**src/rtl/snn_pkg.sv**
```systemverilog
// snn_pkg: shared types and defaults for the SNN timestep sequencer slice.
package snn_pkg;

   localparam int unsigned SNN_F = 48;
   localparam int unsigned SNN_N = 96;

   typedef logic signed [15:0] w16_t;

   typedef enum logic [1:0] {
      S_IDLE,
      S_STEP,
      S_CAPTURE,
      S_DUMP
   } seq_state_e;

endpackage

```
**src/rtl/snn_wdump.sv**
```systemverilog
// snn_wdump: weight readback sweep. It walks rb_addr over 0..DEPTH-1 and
// produces one valid/ready word per address. It returns to address 0 after
// the final word.
module snn_wdump
   import snn_pkg::*;
#(
   parameter int unsigned DEPTH = SNN_F * SNN_N,
   parameter int unsigned AW    = $clog2(DEPTH)
) (
   input  logic          clk,
   input  logic          rst,
   input  logic          active,
   input  logic          dump_ready,
   input  w16_t          rb_data,
   output logic [AW-1:0] rb_addr,
   output logic          dump_valid,
   output w16_t          dump_data,
   output logic          dump_last,
   output logic          done
);

   localparam logic [AW-1:0] LAST_ADDR = AW'(DEPTH - 1);

   logic at_last;

   // word stream qualifiers, decoded from the registered DUMP state only
   always_comb begin
      at_last    = (rb_addr == LAST_ADDR);
      dump_valid = active;
      dump_data  = active ? rb_data : '0;
      dump_last  = active && at_last;
      done       = active && dump_ready && at_last;
   end

   // address advances once per accepted word and wraps to 0 after the final word
   always_ff @(posedge clk or posedge rst) begin
      if (rst) begin
         rb_addr <= '0;
      end else if (active && dump_ready) begin
         rb_addr <= at_last ? '0 : rb_addr + AW'(1);
      end
   end

endmodule

```
**src/rtl/snn_step_sequencer.sv**
```systemverilog
// snn_step_sequencer: accepts one event frame per timestep and advances the
// core by exactly one gated clock per frame. It returns the resulting spike
// vector.
// Define SNN_SEQ_DUMP_EN to sweep and stream all F*N weights after the last
// frame of a sample.
module snn_step_sequencer
   import snn_pkg::*;
#(
   parameter int unsigned F  = SNN_F,
   parameter int unsigned N  = SNN_N,
   parameter int unsigned AW = $clog2(F * N)
) (
   input  logic                clk,
   input  logic                rst,
   input  logic                in_valid,
   output logic                in_ready,
   input  logic [F-1:0]        in_events,
   input  logic                in_last,
   input  logic                cfg_learn,
   output logic                core_clk_en,
   output logic [F-1:0]        core_event_vec,
   input  logic [N-1:0]        core_spikes_vec,
   output logic                core_stdp_enable,
   output logic [F-1:0]        core_stdp_pre_bits,
   output logic [N-1:0]        core_stdp_post_bits,
   output logic [AW-1:0]       core_rb_addr,
   input  logic signed [15:0]  core_rb_data,
   output logic                out_valid,
   input  logic                out_ready,
   output logic [N-1:0]        out_spikes,
   output logic [15:0]         out_step,
   output logic                dump_valid,
   input  logic                dump_ready,
   output logic signed [15:0]  dump_data,
   output logic                dump_last,
   output logic                busy
);

   seq_state_e   state, state_nxt;
   logic [F-1:0] frame_q;
   logic         last_q;
   logic         learn_q;
   logic [N-1:0] prev_spk;
   logic [15:0]  step_q;
   logic         in_fire;
   logic         cap_fire;

   assign in_fire  = in_valid && (state == S_IDLE);
   assign cap_fire = (state == S_CAPTURE) && out_ready;
   assign out_step = step_q;

`ifdef SNN_SEQ_DUMP_EN
   logic dump_done;

   snn_wdump #(
      .DEPTH (F * N),
      .AW    (AW)
   ) u_wdump (
      .clk        (clk),
      .rst        (rst),
      .active     (state == S_DUMP),
      .dump_ready (dump_ready),
      .rb_data    (core_rb_data),
      .rb_addr    (core_rb_addr),
      .dump_valid (dump_valid),
      .dump_data  (dump_data),
      .dump_last  (dump_last),
      .done       (dump_done)
   );
`else
   logic unused_dump;

   assign core_rb_addr = '0;
   assign dump_valid   = 1'b0;
   assign dump_data    = '0;
   assign dump_last    = 1'b0;
   assign unused_dump  = ^{dump_ready, core_rb_data};
`endif

   // state register
   always_ff @(posedge clk or posedge rst) begin
      if (rst) begin
         state <= S_IDLE;
      end else begin
         state <= state_nxt;
      end
   end

   // next-state: STEP lasts exactly one cycle; CAPTURE waits for the consumer
   always_comb begin
      state_nxt = state;
      case (state)
         S_IDLE:    if (in_fire) state_nxt = S_STEP;
         S_STEP:    state_nxt = S_CAPTURE;
         S_CAPTURE: begin
            if (out_ready) begin
`ifdef SNN_SEQ_DUMP_EN
               state_nxt = last_q ? S_DUMP : S_IDLE;
`else
               state_nxt = S_IDLE;
`endif
            end
         end
`ifdef SNN_SEQ_DUMP_EN
         S_DUMP:    if (dump_done) state_nxt = S_IDLE;
`endif
         default:   state_nxt = S_IDLE;
      endcase
   end

   // outputs decoded from the registered state only, so core_clk_en is glitch-free
   always_comb begin
      in_ready            = 1'b0;
      busy                = (state != S_IDLE);
      core_clk_en         = 1'b0;
      core_event_vec      = '0;
      core_stdp_enable    = 1'b0;
      core_stdp_pre_bits  = '0;
      core_stdp_post_bits = '0;
      out_valid           = 1'b0;
      out_spikes          = '0;
      case (state)
         S_IDLE: in_ready = 1'b1;
         S_STEP: begin
            core_clk_en    = 1'b1;
            core_event_vec = frame_q;
            if (learn_q) begin
               core_stdp_enable    = 1'b1;
               core_stdp_pre_bits  = frame_q;
               core_stdp_post_bits = prev_spk;
            end
         end
         S_CAPTURE: begin
            out_valid  = 1'b1;
            out_spikes = core_spikes_vec;
         end
         default: ;
      endcase
   end

   // frame latch at accept; spike history and step index update at result handshake
   always_ff @(posedge clk or posedge rst) begin
      if (rst) begin
         frame_q  <= '0;
         last_q   <= 1'b0;
         learn_q  <= 1'b0;
         prev_spk <= '0;
         step_q   <= '0;
      end else begin
         if (in_fire) begin
            frame_q <= in_events;
            last_q  <= in_last;
            learn_q <= cfg_learn;
         end
         if (cap_fire) begin
            if (last_q) begin
               prev_spk <= '0;
               step_q   <= '0;
            end else begin
               prev_spk <= core_spikes_vec;
               step_q   <= step_q + 16'd1;
            end
         end
      end
   end

endmodule

```
**config.mk**
```make
export PLATFORM = asap7
export DESIGN_NAME = snn_step_sequencer
export DESIGN_NICKNAME = d
export VERILOG_FILES = /design/src/rtl/snn_pkg.sv /design/src/rtl/snn_wdump.sv /design/src/rtl/snn_step_sequencer.sv
export SDC_FILE = /design/constraint.sdc
export NUM_CORES = 1
export LEC_CHECK = 0
export BUFFER_PORTS_ARGS = -buffer_cell BUFx2_ASAP7_75t_R
export CAP_MARGIN = 20
export CORE_MARGIN = 2.5
export CORE_UTILIZATION = 54
export CORNER = BC
export CTS_BUF_LIST = BUFx4_ASAP7_75t_R
export DETAILED_ROUTE_END_ITERATION = 16
export MAX_ROUTING_LAYER = M5
export PLACE_DENSITY = 0.9
export SLEW_MARGIN = 10
export SYNTH_ARGS = -nofsm -noshare
export SYNTH_HDL_FRONTEND = slang
export SYNTH_SLANG_ARGS = --single-unit
```
**constraint.sdc**
```tcl
# times in ps, capacitances in fF
create_clock -name clk -period 691 [get_ports clk]
set_clock_uncertainty 5 [all_clocks]
set_input_delay 34.55 -clock clk [delete_from_list [all_inputs] [get_ports clk]]
set_output_delay 34.55 -clock clk [all_outputs]
set_load 5 [all_outputs]
```
==> results of run 1 <==
layer usage:
layer	global-route usage [%]	wire, um	vias up
M1	-	-	4809
M2	26.2	1460	6841
M3	24.4	2260	1555
M4	8.99	1050	252
M5	4.68	342	0
M6	-	0	0
M7	-	0	-
sequential cells by signal, indices dropped and copies added (netlist names):
signal / flops
learn_q: 1
out_step: 16
prev_spk: 96
state: 2
frame_q: 48
last_q: 1
Yosys cell counts:
master	number	area, sq um
OA211x2	2	0.233
INVx1	123	5.38
AND5x1	5	0.583
OA21x2	54	5.51
OR3x1	6	0.525
OR5x1	2	0.233
OR2x2	1	0.0875
BUFx3	6	0.525
AND3x1	105	9.19
TIEHIx1	1	0.0437
AO22x1	1	0.131
AND2x2	2	0.175
AO21x1	104	9.10
AND3x2	3	0.306
OR3x4	1	0.131
AO31x2	7	1.63
DFFASRHQNx1	164	62.2
NOR2x1	198	17.3
NAND2x1	53	4.64
TIELOx1	1	0.0437
BUFx2	125	9.11
AND4x1	99	10.1
OR4x1	3	0.306
OR4x2	6	0.700
report_power, final:
| group | leakage (nW) | switching (mW) | internal [mW] |
|---|---|---|---|
| registers | 18.2 | 0.159 | 0.544 |
| clock network | 2.05 | 0.134 | 0.0697 |
| logic | 76.3 | 0.742 | 0.451 |
| total | 96.6 | 1.03 | 1.06 |
layout by cell type (no fill, tap or decap), types with 4 or more instances in the layout:
cell | netlist | final
NAND2x1 | 53 | 51
BUFx4 | 0 | 17
OA21x2 | 54 | 54
BUFx2 | 125 | 656
AND5x1 | 5 | 5
OR4x2 | 6 | 6
NOR2x1 | 198 | 198
TIELOx1 | 1 | 31
DFFASRHQNx1 | 164 | 164
AND3x1 | 105 | 105
TIEHIx1 | 1 | 164
INVx1 | 123 | 121
AO21x1 | 104 | 104
BUFx3 | 6 | 8
AND4x1 | 99 | 99
OR3x1 | 6 | 4
INVx3 | 0 | 7
AO31x2 | 7 | 7
critical path, cell delays in order, from the launching register on:
cell	delay (ps)
DFFASRHQNx1	59
INVx2	40
OR3x4	110
BUFx3	60
NOR2x1	13
BUFx2	22
worst paths after layout:
check / endpoint / start
setup / recovery: core_stdp_post_bits[70] / state[1]
hold / removal: prev_spk[79] / core_spikes_vec[79]
setup reg to reg: prev_spk[54] / state[0]
hold reg to reg: learn_q / learn_q
max in group asynchronous: frame_q[1] / rst
min in group asynchronous: frame_q[5] / rst
layout make-up:
| type | instances | area share, % |
|---|---|---|
| clock buffers | 17 | 0.895 |
| inverters | 123 | 2.80 |
| tie cells | 195 | 4.40 |
| clock inverters | 12 | 0.639 |
| well taps | 116 | 1.74 |
| repair buffers | 672 | 26.0 |
| flip-flops and latches | 164 | 32.1 |
| multi-input cells | 652 | 31.5 |
kinds of logic (layout without fill, tap and decap cells):
| kind of cell | Yosys count | in the layout | synth area share (%) |
|---|---|---|---|
| AO/OA/AOI/OAI | 168 | 168 | 12.0 |
| buffers and inverters | 254 | 824 | 10.9 |
| other | 2 | 195 | 0.0633 |
| AND/OR/NAND/NOR | 484 | 484 | 32.1 |
| flip-flops | 164 | 164 | 45.0 |
==> flow_metrics.env, run 1 <==
export IMPL_status="finished with violations"
export IMPL_violations="slew limit"
export IMPL_hp_class="in -> reg"
export IMPL_grt_ovfl_total=0
export IMPL_cts_hold_buf=196
export IMPL_die_h_um=21.0
export IMPL_cts_setup_buffers=0
export IMPL_whs_path_depth=4
export IMPL_stdcell_area_sq_um=194
export IMPL_antenna_diode_count=0
export IMPL_via_count=13500
export IMPL_cts_num_sinks=164
export IMPL_postLayoutSetupSlackWorst_ps=214
export IMPL_drt_wl_total_um=5110
export IMPL_finalPower_mw=2.10
export IMPL_dp_hpwl_um=3570
export IMPL_row_count=58
export IMPL_ctsResizeCount=0
export IMPL_final_setup_viol_count=0
export IMPL_cts_tree="built"
export IMPL_yosysWarnings=1
export IMPL_grt_pass1_wl_um=7210
export IMPL_syn_to_final_growth_pct=40.4
export IMPL_hold_viol=0
export IMPL_holdWs_ps=5.73
export IMPL_core_area_sq_um=249
export IMPL_slew_headroom_pct=-2.79
export IMPL_grt_max_degree=102
export IMPL_p_per_area_mw_per_mm2=10800
export IMPL_via_per_inst=6.90
export IMPL_avgSynthCellArea_sq_um=0.129
export IMPL_ff2ff_path_depth=6
export IMPL_fillers=1022
export IMPL_ant_nets=0
export IMPL_rsz0062_at_grt="false"
export IMPL_path_max_fanout=88
export IMPL_start_util_pct=55.4
export IMPL_io_pins=507
export IMPL_tightest_slew_ps=329
export IMPL_crit_required_ps=651
export IMPL_finalCritPeriodShare_pct=69.0
export IMPL_numPortBuffers=458
export IMPL_htree_num_levels=4
export IMPL_final_min_clock_period_ps=477
export IMPL_clk_pin_slew_ps=23
export IMPL_syn_cell_area_sq_um=138
export IMPL_report_final_slew_viol_count=20
export IMPL_multi_input_area_sq_um=61.1
export IMPL_route_detailed_drc=0
export IMPL_seqCellArea_sq_um=62.2
export IMPL_final_layout_size_suffix_gt1_share_pct=42.7
export IMPL_cts_root_buf="BUFx4"
export IMPL_start_kind="register"
export IMPL_max_vdd_ir_drop_v=0.00447
export IMPL_p_leak_nw=96.6
export IMPL_ys_types=24
export IMPL_first_global_vias=12000
export IMPL_path_class="reg -> out"
export IMPL_wl_per_cell_um=2.62
export IMPL_tns_ps=0
export IMPL_final_core_util_pct=77.7
export IMPL_cp_data_arrival_time_ps=437
export IMPL_end_kind="output pin"
export IMPL_worst_r2r_setup_slack_ps=362
export IMPL_ys_seq_area_share_pct=45.0
export IMPL_max_clock_path_buffers=2
export IMPL_track_usage_pct=16.9
export IMPL_fin_cells=1951
export IMPL_synthCells=1072
export IMPL_numCtsBuffers=17
export IMPL_final_nets=1992
export IMPL_clkLatencyLatePin_ps=56
export IMPL_fmax_mhz=2100
export IMPL_first_pass_iters=4
export IMPL_place_area_sq_um=175
export IMPL_first_iter_violations=452
export IMPL_ys_seq_elements=164
export IMPL_gp_congestion=0.639
export IMPL_die_w_um=21.0
export IMPL_pre_cts_slack_ps=281
export IMPL_placedCellCount=1719
export IMPL_max_cap_violations=0
export IMPL_die_area_sq_um=441
No activity file was read; power rests on OpenSTA's default activity.
==> inputs of run 2 (changes only) <==
Settings changed: CORE_UTILIZATION 54 to 45, PLACE_DENSITY 0.9 to 0.8.
Clock period 691 ps to 435 ps, I/O delays scaled along.
==> run 2 against run 1 <==
Compared with the run above:
- the run now ends clean
- cell count increased by 8.3%
- via count increased by 5.7%
- sequential share of layout area decreased by 1.7 points
- clock power increased by 64%
- setup slack got worse by 140 ps
- die area increased by 15%
- routed wire length increased by 1.8%
- global-route usage decreased by 1.6 points
- critical path depth decreased by 2
- highest routed layer unchanged
==> flow_metrics.env, run 2 (synthesis gave the netlist of run 1 again) <==
export IMPL_cp_data_arrival_time_ps=334
export IMPL_start_kind="register"
export IMPL_first_global_vias=12900
export IMPL_p_leak_nw=103
export IMPL_first_iter_violations=399
export IMPL_final_core_util_pct=67.9
export IMPL_max_vdd_ir_drop_v=0.00433
export IMPL_final_nets=2140
export IMPL_end_kind="output pin"
export IMPL_final_min_clock_period_ps=361
export IMPL_largest_register="prev_spk"
export IMPL_track_usage_pct=15.3
export IMPL_hold_viol=0
export IMPL_clkLatencyLatePin_ps=56
export IMPL_finalCritPeriodShare_pct=82.9
export IMPL_wl_per_cell_um=2.46
export IMPL_max_clock_path_buffers=2
export IMPL_p_per_area_mw_per_mm2=16900
export IMPL_numPortBuffers=458
export IMPL_grt_max_degree=103
export IMPL_row_count=64
export IMPL_stdcell_area_sq_um=205
export IMPL_largest_reg_flops=96
export IMPL_layout_commonest_cell="BUFx2"
export IMPL_clk_pin_slew_ps=20
export IMPL_fmax_mhz=2770
export IMPL_status="completed"
export IMPL_grt_ovfl_total=0
export IMPL_rsz0062_at_grt="false"
export IMPL_htree_num_levels=4
export IMPL_die_h_um=22.5
export IMPL_tns_ps=0
export IMPL_drt_m2_wl_um=1620
export IMPL_route_detailed_drc=0
export IMPL_grt_pass1_wl_um=7610
export IMPL_final_cell_mix="BUFx2, NOR2x1, DFFASRHQNx1, TIEHIx1, INVx1"
export IMPL_die_area_sq_um=507
export IMPL_dp_hpwl_um=3660
export IMPL_report_final_slew_viol_count=0
export IMPL_io_pins=507
export IMPL_final_layout_size_suffix_gt1_share_pct=47.0
export IMPL_tightest_slew_ps=293
export IMPL_antenna_diode_count=0
export IMPL_start_util_pct=45.8
export IMPL_wl_m3_um=2350
export IMPL_cts_tree="built"
export IMPL_path_max_fanout=89
export IMPL_syn_to_final_growth_pct=48.1
export IMPL_cts_root_buf="BUFx4"
export IMPL_wl_m4_um=952
export IMPL_ctsResizeCount=0
export IMPL_crit_required_ps=408
export IMPL_hp_class="in -> async"
export IMPL_final_setup_viol_count=0
export IMPL_slew_headroom_pct=8.55
export IMPL_first_pass_iters=4
export IMPL_via_per_inst=6.73
export IMPL_core_area_sq_um=301
export IMPL_place_area_sq_um=177
export IMPL_via_count=14200
export IMPL_gp_congestion=0.666
export IMPL_drt_wl_total_um=5210
export IMPL_max_cap_violations=0
export IMPL_path_class="reg -> out"
export IMPL_numCtsBuffers=17
export IMPL_ant_nets=0
export IMPL_die_w_um=22.5
export IMPL_cts_num_sinks=164
run 2: cell types whose count changed in the layout (fill, tap and decap cells not counted):
cell / before / now
BUFx2: 656 / 801
BUFx6f: 3 / 11
BUFx4: 17 / 22
INVx4: 1 / 5
BUFx16f: 3 / 0
INVx3: 7 / 4
INVx5: 3 / 0
BUFx12: 2 / 0
CKINVDCx6p67: 1 / 0
run 2: repair_timing:
item	in CTS	in global routing
setup buffers	0	0
hold buffers	343	0
endpoints found under the hold margin	214	0
run 2: critical path: stages, from the launching register on:
cell	delay, ps
DFFASRHQNx1	80
BUFx3	48
AND3x1	39
BUFx2	21
run 2: metrics by stage:
stage | std cells | hold slack [ps] | worst slack [ps] | power, mW
2_1_floorplan | 1265 | 21.6 | 100 | 2.53
3_3_place_gp | 1739 | 33.2 | 151 | 2.93
3_5_place_dp | 1739 | 33.3 | 144 | 2.95
4_1_cts | 2113 | 2.40 | 90.9 | 3.43
5_1_grt | 2113 | 0.486 | 66.9 | 3.56
6_report | 2113 | 3.88 | 74.2 | 3.46
run 2: final cells by class:
cell class / count / area, sq um
Inverter: 123 / 5.42
Timing Repair Buffer: 820 / 60.7
Tie cell: 195 / 8.53
Sequential cell: 164 / 62.2
Clock buffer: 22 / 2.25
Fill cell: 1284 / 96.8
Tap cell: 128 / 3.73
Clock inverter: 9 / 0.714
Multi-Input combinational cell: 652 / 61.1
run 2: report_power, final:
group / switching, mW / internal, mW / leakage, nW
logic: 1.19 / 0.798 / 82.6
registers: 0.274 / 0.865 / 18.2
clock network: 0.204 / 0.131 / 2.18
total: 1.66 / 1.79 / 103
run 2: layer usage:
layer | vias to the layer above | part of all wire, % | global-route usage, %
M1 | 5107 | - | -
M2 | 7302 | 31 | 23.9
M3 | 1553 | 45 | 22.6
M4 | 263 | 18 | 7.73
M5 | 0 | 5.6 | 3.70
M6 | 0 | 0 | -
M7 | - | 0 | -
run 2: worst paths after layout:
path	slack (ps)	endpoint	cells past startpoint	startpoint
setup / recovery	74	out_spikes[84]	3	state[0]
hold / removal	4	frame_q[0]	3	rst
setup reg to reg	86	out_step[14]	4	state[0]
hold reg to reg	46	prev_spk[80]	2	prev_spk[80]
max in group asynchronous	297	prev_spk[27]	4	rst
min in group clk	5	prev_spk[78]	5	core_spikes_vec[78]
